## src/rtl/glitcher_pkg.sv

```systemverilog
// Shared definitions for the glitcher command path.
// Contents: command opcodes, register indices, response codes,
// the command FSM state type and the opcode -> argument-count helper.
package glitcher_pkg;

  localparam logic [7:0] CMD_W = 8'h57;
  localparam logic [7:0] CMD_R = 8'h52;
  localparam logic [7:0] CMD_T = 8'h54;
  localparam logic [7:0] CMD_A = 8'h41;
  localparam logic [7:0] CMD_V = 8'h56;

  localparam logic [7:0] REG_DELAY      = 8'd0;
  localparam logic [7:0] REG_WIDTH      = 8'd1;
  localparam logic [7:0] REG_NUM_PULSES = 8'd2;
  localparam logic [7:0] REG_SPACING    = 8'd3;
  localparam logic [7:0] REG_RESET_LEN  = 8'd4;

  localparam logic [7:0] RSP_OK  = 8'h4B;
  localparam logic [7:0] RSP_ERR = 8'h45;
  localparam logic [7:0] RSP_UNK = 8'h3F;

  typedef enum logic [1:0] {
    ST_IDLE,
    ST_ARGS,
    ST_EXEC,
    ST_RESP
  } state_e;

  // Number of argument bytes following an opcode; unknown opcodes take none.
  function automatic logic [2:0] arg_count(input logic [7:0] op);
    case (op)
      CMD_W:        arg_count = 3'd4;
      CMD_R:        arg_count = 3'd2;
      CMD_T, CMD_A: arg_count = 3'd1;
      default:      arg_count = 3'd0;
    endcase
  endfunction

endpackage

```

## src/rtl/resp_sender.sv

```systemverilog
// Response byte sender: holds up to two reply bytes and pushes them out
// through the UART transmitter handshake.
// Ports:
//   clk, rst        clock, async active-low reset
//   load            one-cycle strobe capturing byte0/byte1/len
//   byte0, byte1    reply bytes, byte0 sent first
//   len             number of bytes to send (1 or 2)
//   tx_busy_i       transmitter busy
//   tx_data_o       byte to transmit, held after each strobe
//   tx_en_o         one-cycle transmit strobe
//   done            one-cycle pulse after the last byte is handed over
module resp_sender
  import glitcher_pkg::*;
(
  input  logic       clk,
  input  logic       rst,
  input  logic       load,
  input  logic [7:0] byte0,
  input  logic [7:0] byte1,
  input  logic [1:0] len,
  input  logic       tx_busy_i,
  output logic [7:0] tx_data_o,
  output logic       tx_en_o,
  output logic       done
);

  logic [7:0] head_q;
  logic [7:0] tail_q;
  logic [7:0] last_q;
  logic [1:0] cnt_q;
  logic       holdoff_q;
  logic       done_q;

  // The transmitter raises busy one cycle after accepting a byte, so the
  // cycle right after a strobe is skipped regardless of tx_busy_i.
  assign tx_en_o   = (cnt_q != 2'd0) && !holdoff_q && !tx_busy_i;
  // Present the head byte during the strobe and keep it afterwards so the
  // transmitter sees a stable value until the next strobe.
  assign tx_data_o = tx_en_o ? head_q : last_q;
  assign done      = done_q;

  always_ff @(posedge clk or negedge rst) begin
    if (!rst) begin
      head_q    <= '0;
      tail_q    <= '0;
      last_q    <= '0;
      cnt_q     <= '0;
      holdoff_q <= 1'b0;
      done_q    <= 1'b0;
    end else begin
      done_q    <= 1'b0;
      holdoff_q <= tx_en_o;
      if (load) begin
        head_q <= byte0;
        tail_q <= byte1;
        cnt_q  <= len;
      end else if (tx_en_o) begin
        last_q <= head_q;
        head_q <= tail_q;
        cnt_q  <= cnt_q - 2'd1;
        done_q <= (cnt_q == 2'd1);
      end
    end
  end

endmodule

```

## src/rtl/uart_cmd_handler.sv

```systemverilog
// Framed UART command decoder driving a per-channel glitch register file.
// Ports:
//   clk, rst            clock, async active-low reset
//   rx_data_i/valid_i   received byte and its one-cycle strobe
//   tx_data_o/en_o      reply byte and its one-cycle strobe
//   tx_busy_i           transmitter busy
//   delay_o, width_o, num_pulses_o, pulse_spacing_o
//                       per-channel settings, channel c in slice c
//   reset_length_o      global target-reset length
//   pulse_en_o, arm_o   per-channel one-cycle fire / arm strobes
//   reset_en_o          one-cycle reset-sequence strobe
//
// state   | meaning
// IDLE    | waiting for an opcode byte
// ARGS    | collecting argument bytes, inter-byte timer running
// EXEC    | one cycle: apply register write / strobes, load reply
// RESP    | reply bytes being sent; incoming bytes dropped
module uart_cmd_handler
  import glitcher_pkg::*;
#(
  parameter int          NUM_CH         = 2,
  parameter int          TIMEOUT_CYCLES = 500000,
  parameter logic [7:0]  VERSION        = 8'h02
) (
  input  logic                  clk,
  input  logic                  rst,
  input  logic [7:0]            rx_data_i,
  input  logic                  rx_valid_i,
  output logic [7:0]            tx_data_o,
  output logic                  tx_en_o,
  input  logic                  tx_busy_i,
  output logic [16*NUM_CH-1:0]  delay_o,
  output logic [8*NUM_CH-1:0]   width_o,
  output logic [8*NUM_CH-1:0]   num_pulses_o,
  output logic [16*NUM_CH-1:0]  pulse_spacing_o,
  output logic [15:0]           reset_length_o,
  output logic [NUM_CH-1:0]     pulse_en_o,
  output logic                  reset_en_o,
  output logic [NUM_CH-1:0]     arm_o
);

  localparam int             TW       = $clog2(TIMEOUT_CYCLES);
  localparam logic [TW-1:0]  TMR_LOAD = TW'(TIMEOUT_CYCLES - 1);
  localparam logic [7:0]     CH_MASK  = 8'((1 << NUM_CH) - 1);
  localparam logic [7:0]     NUM_CH_B = 8'(NUM_CH);

  state_e             state_q;
  logic [7:0]         op_q;
  logic [31:0]        args_q;
  logic [2:0]         cnt_q;
  logic [TW-1:0]      tmr_q;
  logic               tmo_q;
  logic               rsp_load_q;
  logic [7:0]         rsp_b0_q;
  logic [7:0]         rsp_b1_q;
  logic [1:0]         rsp_len_q;
  logic               rsp_done;
  logic [NUM_CH-1:0]  pulse_q;
  logic [NUM_CH-1:0]  arm_q;
  logic               reset_en_q;
  logic [15:0]        reset_len_q;

  // Arguments are shifted in MSB first, so the last byte lands in [7:0].
  logic [7:0]  w_ch, w_reg, r_ch, r_reg, mask_m;
  logic [15:0] w_val;
  logic        w_ok, r_ok, wr_go;
  logic [15:0] rd_val;

  assign w_ch   = args_q[31:24];
  assign w_reg  = args_q[23:16];
  assign w_val  = args_q[15:0];
  assign r_ch   = args_q[15:8];
  assign r_reg  = args_q[7:0];
  assign mask_m = args_q[7:0] & CH_MASK;

  always_comb begin
    // reset_length is global, so the channel byte is not checked for it
    w_ok  = (w_reg == REG_RESET_LEN) || ((w_reg < REG_RESET_LEN) && (w_ch < NUM_CH_B));
    r_ok  = (r_reg == REG_RESET_LEN) || ((r_reg < REG_RESET_LEN) && (r_ch < NUM_CH_B));
    wr_go = (state_q == ST_EXEC) && !tmo_q && (op_q == CMD_W) && w_ok;
  end

  always_comb begin
    rd_val = '0;
    if (r_reg == REG_RESET_LEN) begin
      rd_val = reset_len_q;
    end else begin
      for (int c = 0; c < NUM_CH; c++) begin
        if (r_ch == 8'(c)) begin
          case (r_reg)
            REG_DELAY:      rd_val = delay_o[16*c +: 16];
            REG_WIDTH:      rd_val = {8'h00, width_o[8*c +: 8]};
            REG_NUM_PULSES: rd_val = {8'h00, num_pulses_o[8*c +: 8]};
            REG_SPACING:    rd_val = pulse_spacing_o[16*c +: 16];
            default:        rd_val = '0;
          endcase
        end
      end
    end
  end

  for (genvar c = 0; c < NUM_CH; c++) begin : g_ch
    logic [15:0] delay_q;
    logic [7:0]  width_q;
    logic [7:0]  num_q;
    logic [15:0] spacing_q;

    always_ff @(posedge clk or negedge rst) begin
      if (!rst) begin
        delay_q   <= '0;
        width_q   <= '0;
        num_q     <= '0;
        spacing_q <= '0;
      end else if (wr_go && (w_ch == 8'(c))) begin
        case (w_reg)
          REG_DELAY:      delay_q   <= w_val;
          REG_WIDTH:      width_q   <= w_val[7:0];
          REG_NUM_PULSES: num_q     <= w_val[7:0];
          REG_SPACING:    spacing_q <= w_val;
          default:        ;
        endcase
      end
    end

    assign delay_o[16*c +: 16]         = delay_q;
    assign width_o[8*c +: 8]           = width_q;
    assign num_pulses_o[8*c +: 8]      = num_q;
    assign pulse_spacing_o[16*c +: 16] = spacing_q;
  end

  always_ff @(posedge clk or negedge rst) begin
    if (!rst) begin
      reset_len_q <= '0;
    end else if (wr_go && (w_reg == REG_RESET_LEN)) begin
      reset_len_q <= w_val;
    end
  end

  always_ff @(posedge clk or negedge rst) begin
    if (!rst) begin
      state_q    <= ST_IDLE;
      op_q       <= '0;
      args_q     <= '0;
      cnt_q      <= '0;
      tmr_q      <= '0;
      tmo_q      <= 1'b0;
      rsp_load_q <= 1'b0;
      rsp_b0_q   <= '0;
      rsp_b1_q   <= '0;
      rsp_len_q  <= '0;
      pulse_q    <= '0;
      arm_q      <= '0;
      reset_en_q <= 1'b0;
    end else begin
      pulse_q    <= '0;
      arm_q      <= '0;
      reset_en_q <= 1'b0;
      rsp_load_q <= 1'b0;
      case (state_q)
        ST_IDLE: begin
          tmo_q <= 1'b0;
          tmr_q <= TMR_LOAD;
          if (rx_valid_i) begin
            op_q   <= rx_data_i;
            args_q <= '0;
            cnt_q  <= arg_count(rx_data_i);
            state_q <= (arg_count(rx_data_i) == 3'd0) ? ST_EXEC : ST_ARGS;
          end
        end
        ST_ARGS: begin
          // A byte arriving on the expiry cycle still counts and reloads.
          if (rx_valid_i) begin
            args_q <= {args_q[23:0], rx_data_i};
            cnt_q  <= cnt_q - 3'd1;
            tmr_q  <= TMR_LOAD;
            if (cnt_q == 3'd1) state_q <= ST_EXEC;
          end else if (tmr_q == '0) begin
            tmo_q   <= 1'b1;
            state_q <= ST_EXEC;
          end else begin
            tmr_q <= tmr_q - 1'b1;
          end
        end
        ST_EXEC: begin
          rsp_load_q <= 1'b1;
          rsp_len_q  <= 2'd1;
          rsp_b1_q   <= '0;
          state_q    <= ST_RESP;
          if (tmo_q) begin
            rsp_b0_q <= RSP_ERR;
          end else begin
            case (op_q)
              CMD_W: rsp_b0_q <= w_ok ? RSP_OK : RSP_ERR;
              CMD_R: begin
                if (r_ok) begin
                  rsp_b0_q  <= rd_val[15:8];
                  rsp_b1_q  <= rd_val[7:0];
                  rsp_len_q <= 2'd2;
                end else begin
                  rsp_b0_q <= RSP_ERR;
                end
              end
              CMD_T: begin
                if (mask_m == 8'h00) begin
                  rsp_b0_q <= RSP_ERR;
                end else begin
                  if (reset_len_q != 16'h0000) reset_en_q <= 1'b1;
                  else pulse_q <= mask_m[NUM_CH-1:0];
                  rsp_b0_q <= RSP_OK;
                end
              end
              CMD_A: begin
                if (mask_m == 8'h00) begin
                  rsp_b0_q <= RSP_ERR;
                end else begin
                  arm_q    <= mask_m[NUM_CH-1:0];
                  rsp_b0_q <= RSP_OK;
                end
              end
              CMD_V: begin
                rsp_b0_q  <= VERSION;
                rsp_b1_q  <= NUM_CH_B;
                rsp_len_q <= 2'd2;
              end
              default: rsp_b0_q <= RSP_UNK;
            endcase
          end
        end
        ST_RESP: begin
          if (rsp_done) state_q <= ST_IDLE;
        end
        default: state_q <= ST_IDLE;
      endcase
    end
  end

  resp_sender u_resp (
    .clk       (clk),
    .rst       (rst),
    .load      (rsp_load_q),
    .byte0     (rsp_b0_q),
    .byte1     (rsp_b1_q),
    .len       (rsp_len_q),
    .tx_busy_i (tx_busy_i),
    .tx_data_o (tx_data_o),
    .tx_en_o   (tx_en_o),
    .done      (rsp_done)
  );

  assign reset_length_o = reset_len_q;
  assign pulse_en_o     = pulse_q;
  assign arm_o          = arm_q;
  assign reset_en_o     = reset_en_q;

endmodule

```

## config.mk

```make
export PLATFORM = ihp-sg13g2
export DESIGN_NAME = uart_cmd_handler
export DESIGN_NICKNAME = d
export VERILOG_FILES = /design/src/rtl/glitcher_pkg.sv /design/src/rtl/resp_sender.sv /design/src/rtl/uart_cmd_handler.sv
export SDC_FILE = /design/constraint.sdc
export NUM_CORES = 1
export LEC_CHECK = 0
export ABC_AREA = 0
export BUFFER_PORTS_ARGS = -buffer_cell sg13g2_buf_2
export CORE_MARGIN = 20
export CORE_UTILIZATION = 60
export CTS_BUF_LIST = sg13g2_buf_4 sg13g2_buf_8
export CTS_CLUSTER_SIZE = 4
export DETAILED_ROUTE_END_ITERATION = 10
export PLACE_DENSITY = 0.82
export SLEW_MARGIN = 10
export SYNTH_ARGS = -nofsm -noshare
export SYNTH_HDL_FRONTEND = slang
export SYNTH_SLANG_ARGS = --single-unit
```

## constraint.sdc

```tcl
create_clock -name clk -period 3.3 [get_ports clk]
set_input_delay 0 -clock clk [delete_from_list [all_inputs] [get_ports clk]]
set_output_delay 0 -clock clk [all_outputs]
set_load 0.03 [all_outputs]
```

==> results of run 1 <==
Yosys cell counts (6+ instances only):
master    number  area [µm²]
nor3_1        25         227
nand3b_1       6        76.2
a221oi_1      10         145
mux2_1       134        2430
a22oi_1       26         282
buf_1         62         450
and2_1        13         118
a21o_1         9         114
nand2_1       63         457
or2_1          9        81.6
dfrbpq_1     229       11200
buf_2         19         172
inv_1         59         321
mux4_1        16         610
nand4_1        9        98.0
a21oi_1       37         336
nor2_1        33         240
nor4_1        15         163
nand3_1       43         390
nand2b_1       8        72.6
o21ai_1      104         943
nor2b_1       10        90.7
cell type report:
cell class / instances / area, µm² / area share
clock inverters: 2 / 12.7 / 0.000555
multi-input cells: 593 / 7210 / 0.315
flip-flops and latches: 229 / 11200 / 0.490
clock buffers: 81 / 1910 / 0.0835
repair buffers: 257 / 2200 / 0.0964
inverters: 59 / 321 / 0.0140
what timing repair did:
| action | in CTS | in global routing |
|---|---|---|
| endpoints found under the hold margin | 22 | 0 |
| setup buffers | 0 | 0 |
| hold buffers | 10 | 0 |
layer usage:
metal | up-vias | wire length, µm | part of all wire
Metal1 | 4128 | - | -
Metal2 | 3917 | 20700 | 0.50
Metal3 | 306 | 18400 | 0.45
Metal4 | 0 | 2040 | 0.050
Metal5 | - | 0 | 0
flip-flops by register name, indices dropped and copies added, names as in the netlist, 16 cells and up:
signal	cells
args_q	32
g_ch.delay_q	32
g_ch.num_q	16
g_ch.spacing_q	32
g_ch.width_q	16
reset_length_o	16
tmr_q	19
kinds of logic after synthesis:
| kind of cell | count (synthesis) |
|---|---|
| mux | 150 |
| xor+xnor | 2 |
| simple gates | 255 |
| buf+inv | 151 |
| flops | 229 |
| compound gates | 186 |
per-stage QoR:
| stage | hold WS (ns) | cells | area [µm²] | total power [mW] |
|---|---|---|---|---|
| CTS | 0.0259 | 1221 | 22900 | 8.88 |
| global route | 0.0480 | 1221 | 22900 | 9.20 |
| global placement | 0.199 | 1128 | 20800 | 6.13 |
| detailed placement | 0.197 | 1128 | 20800 | 6.20 |
| finish | 0.0372 | 1221 | 22900 | 8.90 |
| floorplan | 0.0970 | 973 | 19600 | 5.77 |
worst max-delay path, delay by kind of cell, from the launching register on:
family	cells	cell delay, ns
multiplexers	1	0.22
flip-flops	1	0.26
buffers and inverters	1	0.34
AND/OR/NAND/NOR	5	1.16
path summary, 6_finish.rpt:
check,start,end,slack [ns],cells past startpoint
worst max-delay path,op_q[1]$_DFFE_PN0P_,g_ch[1].delay_q[10]$_DFFE_PN0P_,1.20,7
worst min-delay path,rx_data_i[2],args_q[2]$_DFFE_PN0P_,0.04,4
worst max register to register,op_q[1]$_DFFE_PN0P_,g_ch[1].delay_q[10]$_DFFE_PN0P_,1.20,7
worst min register to register,rsp_len_q[1]$_DFFE_PN0P_,u_resp.cnt_q[1]$_DFFE_PN0P_,0.29,2
max in group asynchronous,rst,g_ch[0].width_q[6]$_DFFE_PN0P_,1.85,7
min in group asynchronous,rst,args_q[0]$_DFFE_PN0P_,0.29,2
cells in the final DEF, fill, tap and decap left out:
| cell type | instances |
|---|---|
| a221oi_1 | 10 |
| mux4_1 | 16 |
| mux2_1 | 134 |
| nand3_1 | 43 |
| nand2_2 | 1 |
| dfrbpq_1 | 229 |
| nor2_2 | 1 |
| nand3b_1 | 6 |
| or2_1 | 9 |
| nand2b_2 | 1 |
| inv_1 | 60 |
| a21oi_1 | 37 |
| buf_1 | 110 |
| and2_1 | 13 |
| xnor2_1 | 2 |
| nand2_1 | 63 |
| a21o_1 | 9 |
| nor3_1 | 25 |
| nand2b_1 | 8 |
| a22oi_1 | 26 |
| inv_2 | 1 |
| dlygate4sd3_1 | 10 |
| nor3_2 | 1 |
| or4_1 | 5 |
| and4_1 | 5 |
| nor4_1 | 15 |
| buf_8 | 81 |
| nand4_1 | 9 |
| nor4_2 | 2 |
| or3_1 | 5 |
| buf_2 | 137 |
| nor2b_1 | 10 |
| o21ai_1 | 104 |
| nor2_1 | 33 |
power by group:
group	total [mW]	internal (mW)	switching, mW
clock	2.67	1.79	0.881
sequential	4.57	4.30	0.272
combinational	1.65	0.694	0.958
==> results.toml, run 1 <==
[floorplan]
die_width_um = 221
die_area_um2 = 48800
start_util = 0.612
fp-row-count = 47
core_area_um2 = 32100
die_h_um = 221
io-pin-count = 138
nWellTaps = 0

[logic_synthesis]
synth_comb_area_leader = "multiplexers"
yosys.area_share.simple = 0.118
synthDistinctLibCells = 34
synth_cells = 973
ys.flop_type = "dfrbpq_1"
synth-seq-area-share = 0.572
synthXorXnorAreaFrac = 0.00148
synth_compound_area_frac = 0.0928
ys_ff_latch = 229
yosysWarnings = 1
synth_area_um2 = 19600
syn_nets = 985
avgSynthCellArea_um2 = 20.2
synth_mux_area_frac = 0.155

[timing]
drv_fanout = 1
worst_pin_slew_ns = 0.886
setup_tns_ns = 0
finClkSkew_ns = 0.0117
fmax_ghz = 0.477
period_needed_ns = 2.10
drv_slew = 0
maxSlewHeadroom = 0.647
post-route-period-util = 0.635
finalSetupViolCount = 0
fin_ws_ns = 1.20
finalHoldViolCount = 0
rsz0062_at_grt = "no"

[clock_network]
root_buffer = "buf_8"
cts_made_buffers = 75
clock_latency_ns = 0.32
cts_tree = "done"
cts_resized = 0
cts.sinks = 229
path_clk_slew_ns = 0.02
clockBufferDepth = 3
h-tree-depth = 4

[finish]
fillers = 1322
area_delta_synth_final_pct = 16.5
antennaDiodeCount = 0
drive_above_1_share = 0.184
fin_nets = 1227
utilization = 0.714

[global_routing]
grt_pass1_wl_um = 62900
grt_busiest_layer = "Metal2"
grt_usage = 0.113
use_metal4 = 0.00520
grt_overflow = 0
grt_pass1_vias = 8566
grt_max_degree = 17
antenna_found_initial = 0
grt_util_metal2 = 0.281
metal3_usage = 0.176

[run_status]
run_status = "finished with violations"
violations = "max-fanout violations"

[placement]
portBuffers = 137
dpl_worst_slack_ns = 1.25
gp_congestion = 0.590
dp_hpwl_um = 30800

[drt]
first_pass_iters = 5
drtIter0Drc = 483
drc = 0
vias_per_cell = 6.84
drt-total-wl_um = 41100
antenna_left = 0
wl_per_cell_um = 33.7
via_count = 8351

[critical_path]
crit_required_ns = 3.50
crit_chain = "nand4_1 > or4_1 > nor4_2 > nand2_2 > nor3_1 > buf_1 > mux2_1"
worstSetupPathType = "flop to flop"
critPathMaxFanout = 8
end_kind = "flop"
crit_arrival_ns = 2.29
crit_slowest_cell = "nor3_1"
critical-path-max-stage-delay_ns = 0.46
start_kind = "flop"

[flow_run]
maxCapViolations = 0

[pwr]
p_leak_nw = 753
ir_drop_uv = 5250
p_per_area_nw_per_um2 = 389

[worst_hold_path]
min_path_type = "input port to flop"
Power figures use the tool's default switching activity.
==> run 2, diff against run 1 <==
--- a/config.mk
+++ b/config.mk
@@ -8,11 +8,11 @@
 export ABC_AREA = 0
 export BUFFER_PORTS_ARGS = -buffer_cell sg13g2_buf_2
 export CORE_MARGIN = 20
-export CORE_UTILIZATION = 60
+export CORE_UTILIZATION = 53
 export CTS_BUF_LIST = sg13g2_buf_4 sg13g2_buf_8
 export CTS_CLUSTER_SIZE = 4
 export DETAILED_ROUTE_END_ITERATION = 10
-export PLACE_DENSITY = 0.82
+export PLACE_DENSITY = 0.76
 export SLEW_MARGIN = 10
 export SYNTH_ARGS = -nofsm -noshare
 export SYNTH_HDL_FRONTEND = slang
==> constraint.sdc (replaced) <==
create_clock -name clk -period 1.76 [get_ports clk]
set_input_delay 0 -clock clk [delete_from_list [all_inputs] [get_ports clk]]
set_output_delay 0 -clock clk [all_outputs]
set_load 0.03 [all_outputs]
==> results.toml, run 2 (synthesized netlist as in run 1, its figures left out) <==
[clock_network]
cts_tree = "done"
postCtsSetupBuffers = 0
clockBufferDepth = 3
path_clk_slew_ns = 0.02
cts.sinks = 229
cts_made_buffers = 75
h-tree-depth = 4
root_buffer = "buf_8"
clock_latency_ns = 0.32

[timing]
fin_ws_ns = 0.129
post-route-period-util = 0.927
finalHoldViolCount = 0
fmax_ghz = 0.613
rsz0062_at_grt = "no"
drv_fanout = 1
setup_tns_ns = 0
maxSlewHeadroom = 0.867
whs_ns = 0.0181
finalSetupViolCount = 0
period_needed_ns = 1.63
drv_slew = 0
worst_pin_slew_ns = 0.333
finClkSkew_ns = 0.0160

[floorplan]
die_width_um = 232
die_h_um = 232
die_area_um2 = 54000
io-pin-count = 138
nWellTaps = 0
core_area_um2 = 36300
fp-row-count = 50
start_util = 0.541

[pwr]
combPwrFrac = 0.191
totalPowerFinal_mw = 16.7
swShare = 0.236
p_int_mw = 12.8
p_leak_nw = 992
p_switching_mw = 3.94
ir_drop_uv = 15200
power_frac_clock = 0.301
p_per_area_nw_per_um2 = 723
seqPwrFrac = 0.508

[flow_run]
maxCapViolations = 0

[worst_hold_path]
min_from = "tx_busy_i"
min_path_type = "input port to flop"
min_to = "u_resp.holdoff_q$_DFF_PN0_"
hold_path_depth = 4

[global_routing]
antenna_found_initial = 0
grt_pass1_wl_um = 61400
grt_usage = 0.0977
grt_overflow = 0
grt_pass1_vias = 8535
grt_max_degree = 17

[placement]
place_inst = 1151
dp_hpwl_um = 30500
dpl_cell_area_um2 = 21000
gp_congestion = 0.564
portBuffers = 137
dpl_worst_slack_ns = 0.0988

[critical_path]
rr_worst_depth = 7
r2r_start = "op_q[4]$_DFFE_PN0P_"
crit_required_ns = 1.96
critPathMaxFanout = 8
crit_arrival_ns = 1.83
r2r_end = "g_ch[1].spacing_q[13]$_DFFE_PN0P_"
end_kind = "flop"
start_kind = "flop"
crit_slowest_cell = "or4_1"
critical-path-max-stage-delay_ns = 0.24
worstSetupPathType = "flop to flop"
crit_chain = "nand4_1 > or4_1 > nor4_2 > and2_1 > nand3_1 > buf_2 > mux2_1"
reg2reg_slack_ns = 0.13

[finish]
final_common_cell = "dfrbpq_1"
fin_nets = 1249
area_delta_synth_final_pct = 17.8
design_area_um2 = 23100
layout_common_cells = "229 x dfrbpq_1, 155 x buf_2, 134 x mux2_1"
fillers = 1703
layout.cells.non_filler = 1243
antennaDiodeCount = 0
top_regs = "args_q (32), g_ch.delay_q (32), g_ch.spacing_q (32)"
utilization = 0.637
drive_above_1_share = 0.200

[drt]
antenna_left = 0
first_pass_iters = 5
vias_per_cell = 6.56
drtIter0Drc = 525
drc = 0
wl_per_cell_um = 32.4
via_count = 8158
drt-total-wl_um = 40300

[run_status]
run_status = "finished with violations"
violations = "max-fanout violations"
run 2: worst max-delay path: cells and delay by family, from the launching register on:
kind	cells	cell delay (ns)
buf+inv	1	0.20
flops	1	0.23
simple gates	5	0.93
mux	1	0.16
run 2: worst max-delay path by stage:
stage,from,to,cells past startpoint
CTS,op_q[4]$_DFFE_PN0P_,g_ch[1].spacing_q[11]$_DFFE_PN0P_,7
detailed placement,op_q[4]$_DFFE_PN0P_,g_ch[1].spacing_q[9]$_DFFE_PN0P_,7
floorplan,op_q[0]$_DFFE_PN0P_,g_ch[0].spacing_q[10]$_DFFE_PN0P_,11
global placement,op_q[4]$_DFFE_PN0P_,g_ch[1].delay_q[10]$_DFFE_PN0P_,7
finish,op_q[4]$_DFFE_PN0P_,g_ch[1].spacing_q[13]$_DFFE_PN0P_,7
global route,args_q[18]$_DFFE_PN0P_,g_ch[1].spacing_q[11]$_DFFE_PN0P_,7
run 2: final cells by class:
type                    count  area, µm²  area share
clock buffers              81       1910      0.0826
clock inverters             2       12.7    0.000549
inverters                  59        321      0.0139
multi-input cells         593       7230       0.313
flip-flops and latches    229      11200       0.485
repair buffers            279       2440       0.105
run 2: routing by layer:
metal,wire [µm],share of wire,up-vias,track usage
Metal1,-,-,4159,-
Metal2,19900,0.50,3799,0.233
Metal3,19000,0.47,200,0.162
Metal4,1310,0.032,0,0.00378
Metal5,0,0,-,0
run 2: repair_timing:
item | in CTS | in global routing
endpoints found under the hold margin | 20 | 0
gates resized for setup | 0 | 6
hold buffers | 9 | 0
setup endpoints to repair | 0 | 38
run 2: power by group through the flow:
stage	clock (mW)	sequential [mW]	combinational [mW]
final	5.04	8.50	3.19
after global placement	0	8.52	3.06
after CTS	5.06	8.49	3.15
after detailed placement	0	8.55	3.11
after floorplan	0	8.29	2.53
after global routing	5.32	8.57	3.48
==> run 3, diff against run 2 <==
--- a/config.mk
+++ b/config.mk
@@ -12,7 +12,7 @@
 export CTS_BUF_LIST = sg13g2_buf_4 sg13g2_buf_8
 export CTS_CLUSTER_SIZE = 4
 export DETAILED_ROUTE_END_ITERATION = 10
-export PLACE_DENSITY = 0.76
+export PLACE_DENSITY_LB_ADDON = 0.05
 export SLEW_MARGIN = 10
 export SYNTH_ARGS = -nofsm -noshare
 export SYNTH_HDL_FRONTEND = slang
==> results.toml, run 3 (synthesized netlist as in run 1, its figures left out) <==
[run_status]
run_status = "finished with violations"
violations = "max-fanout violations"

[placement]
portBuffers = 137
place_inst = 1166
dpl_worst_slack_ns = 0.0513
gp_congestion = 0.561
dp_hpwl_um = 31600

[clock_network]
cts.sinks = 229
cts_made_buffers = 75
root_buffer = "buf_8"
h-tree-depth = 4
clockBufferDepth = 3
path_clk_slew_ns = 0.03
cts_tree = "done"
clock_latency_ns = 0.33

[floorplan]
die_width_um = 232
fp-row-count = 50
die_area_um2 = 54000
core_area_um2 = 36300
nWellTaps = 0
start_util = 0.541
io-pin-count = 138
die_h_um = 232

[pwr]
p_switching_mw = 4.01
p_per_area_nw_per_um2 = 722
ir_drop_uv = 19400
seqPwrFrac = 0.504
combPwrFrac = 0.196
power_frac_clock = 0.300
p_leak_nw = 967
p_int_mw = 12.8
swShare = 0.239

[critical_path]
crit_required_ns = 1.96
start_kind = "flop"
crit_arrival_ns = 1.80
worstSetupPathType = "flop to flop"
end_kind = "flop"
critPathMaxFanout = 8

[finish]
area_delta_synth_final_pct = 18.5
antennaDiodeCount = 0
drive_above_1_share = 0.197
layout.cells.non_filler = 1261
top_regs = "args_q (32), g_ch.delay_q (32), g_ch.spacing_q (32)"
fin_nets = 1267
final_common_cell = "dfrbpq_1"
layout_common_cells = "229 x dfrbpq_1, 154 x buf_2, 134 x mux2_1"

[global_routing]
grt_usage = 0.102
grt_overflow = 0
grt_pass1_vias = 8649
grt_pass1_wl_um = 63400
grt_max_degree = 17
antenna_found_initial = 0

[drt]
antenna_left = 0
wl_per_cell_um = 32.9
drt-total-wl_um = 41400
dr_wl_metal4_um = 911
via_count = 8088
drc = 0
first_pass_iters = 5
vias_per_cell = 6.41
wirelength_metal2_um = 21100
metal3_length_um = 19400
drtIter0Drc = 365

[timing]
maxSlewHeadroom = 0.870
fin_ws_ns = 0.155
rsz0062_at_grt = "no"
fmax_ghz = 0.623
setup_tns_ns = 0
drv_slew = 0
finalSetupViolCount = 0
post-route-period-util = 0.912
drv_fanout = 1
worst_pin_slew_ns = 0.325
finalHoldViolCount = 0
period_needed_ns = 1.60
finClkSkew_ns = 0.0119

[flow_run]
maxCapViolations = 0

[worst_hold_path]
min_path_type = "input port to flop"
-- run 3: cell types whose count changed in the layout (fill, tap and decap cells not counted) --
cell / delta
nand2_2: +1
buf_1: +17
nand2_1: -1
nor4_1: +1
buf_4: +2
buf_2: -1
nor4_2: -1
-- run 3: stage by stage --
step	util	area, µm²	power (mW)	hold WS (ns)
after CTS	0.640	23200	16.8	0.0638
after detailed placement	0.583	21200	11.8	0.198
final	0.641	23300	16.8	0.0803
after global placement	0.583	21200	11.7	0.201
after floorplan	-	19600	10.8	0.0970
after global routing	0.641	23300	17.4	0.0765
-- run 3: area by class of cell --
type,count,area (µm²)
Clock buffer,81,1910
Clock inverter,2,12.7
Fill cell,1788,13000
Inverter,59,321
Multi-Input combinational cell,593,7220
Sequential cell,229,11200
Timing Repair Buffer,297,2580
-- run 3: final timing paths --
kind	startpoint	to	slack [ns]	cells past startpoint
max	op_q[4]$_DFFE_PN0P_	g_ch[0].spacing_q[10]$_DFFE_PN0P_	0.16	8
min	rx_data_i[2]	op_q[2]$_DFFE_PN0P_	0.08	3
max reg2reg	op_q[4]$_DFFE_PN0P_	g_ch[0].spacing_q[10]$_DFFE_PN0P_	0.16	8
min reg2reg	rsp_b1_q[3]$_DFFE_PN0P_	rsp_b1_q[3]$_DFFE_PN0P_	0.28	2
max in group asynchronous	rst	g_ch[0].width_q[7]$_DFFE_PN0P_	1.14	4
min in group asynchronous	rst	g_ch[1].width_q[4]$_DFFE_PN0P_	0.10	2
-- run 3: repair_timing --
action / in CTS / in global routing
endpoints found under the hold margin: 21 / 0
endpoints found under the setup margin: 0 / 57
resized for setup: 0 / 2
setup buffers: 0 / 3
hold buffers: 9 / 0
-- run 3: power groups by stage --
stage          clock, mW  sequential (mW)  combinational (mW)
2_1_floorplan          0             8.29                2.53
3_3_place_gp           0             8.51                3.21
3_5_place_dp           0             8.53                3.24
4_1_cts             5.05             8.47                3.28
5_1_grt             5.29             8.54                3.60
6_report            5.04             8.48                3.29
-- run 3: worst max-delay path, stage by stage (launching register included) --
cell	delay (ns)
dfrbpq_1	0.22
nand4_1	0.11
or4_1	0.23
nor4_2	0.15
buf_2	0.13
and2_1	0.14
nand3_1	0.15
buf_2	0.20
mux2_1	0.16
-- run 3: routing by layer --
| metal | track usage | share of wire | vias up |
|---|---|---|---|
| Metal1 | - | - | 4212 |
| Metal2 | 0.242 | 0.51 | 3737 |
| Metal3 | 0.171 | 0.47 | 139 |
| Metal4 | 0.00129 | 0.022 | 0 |
| Metal5 | 0 | 0 | - |
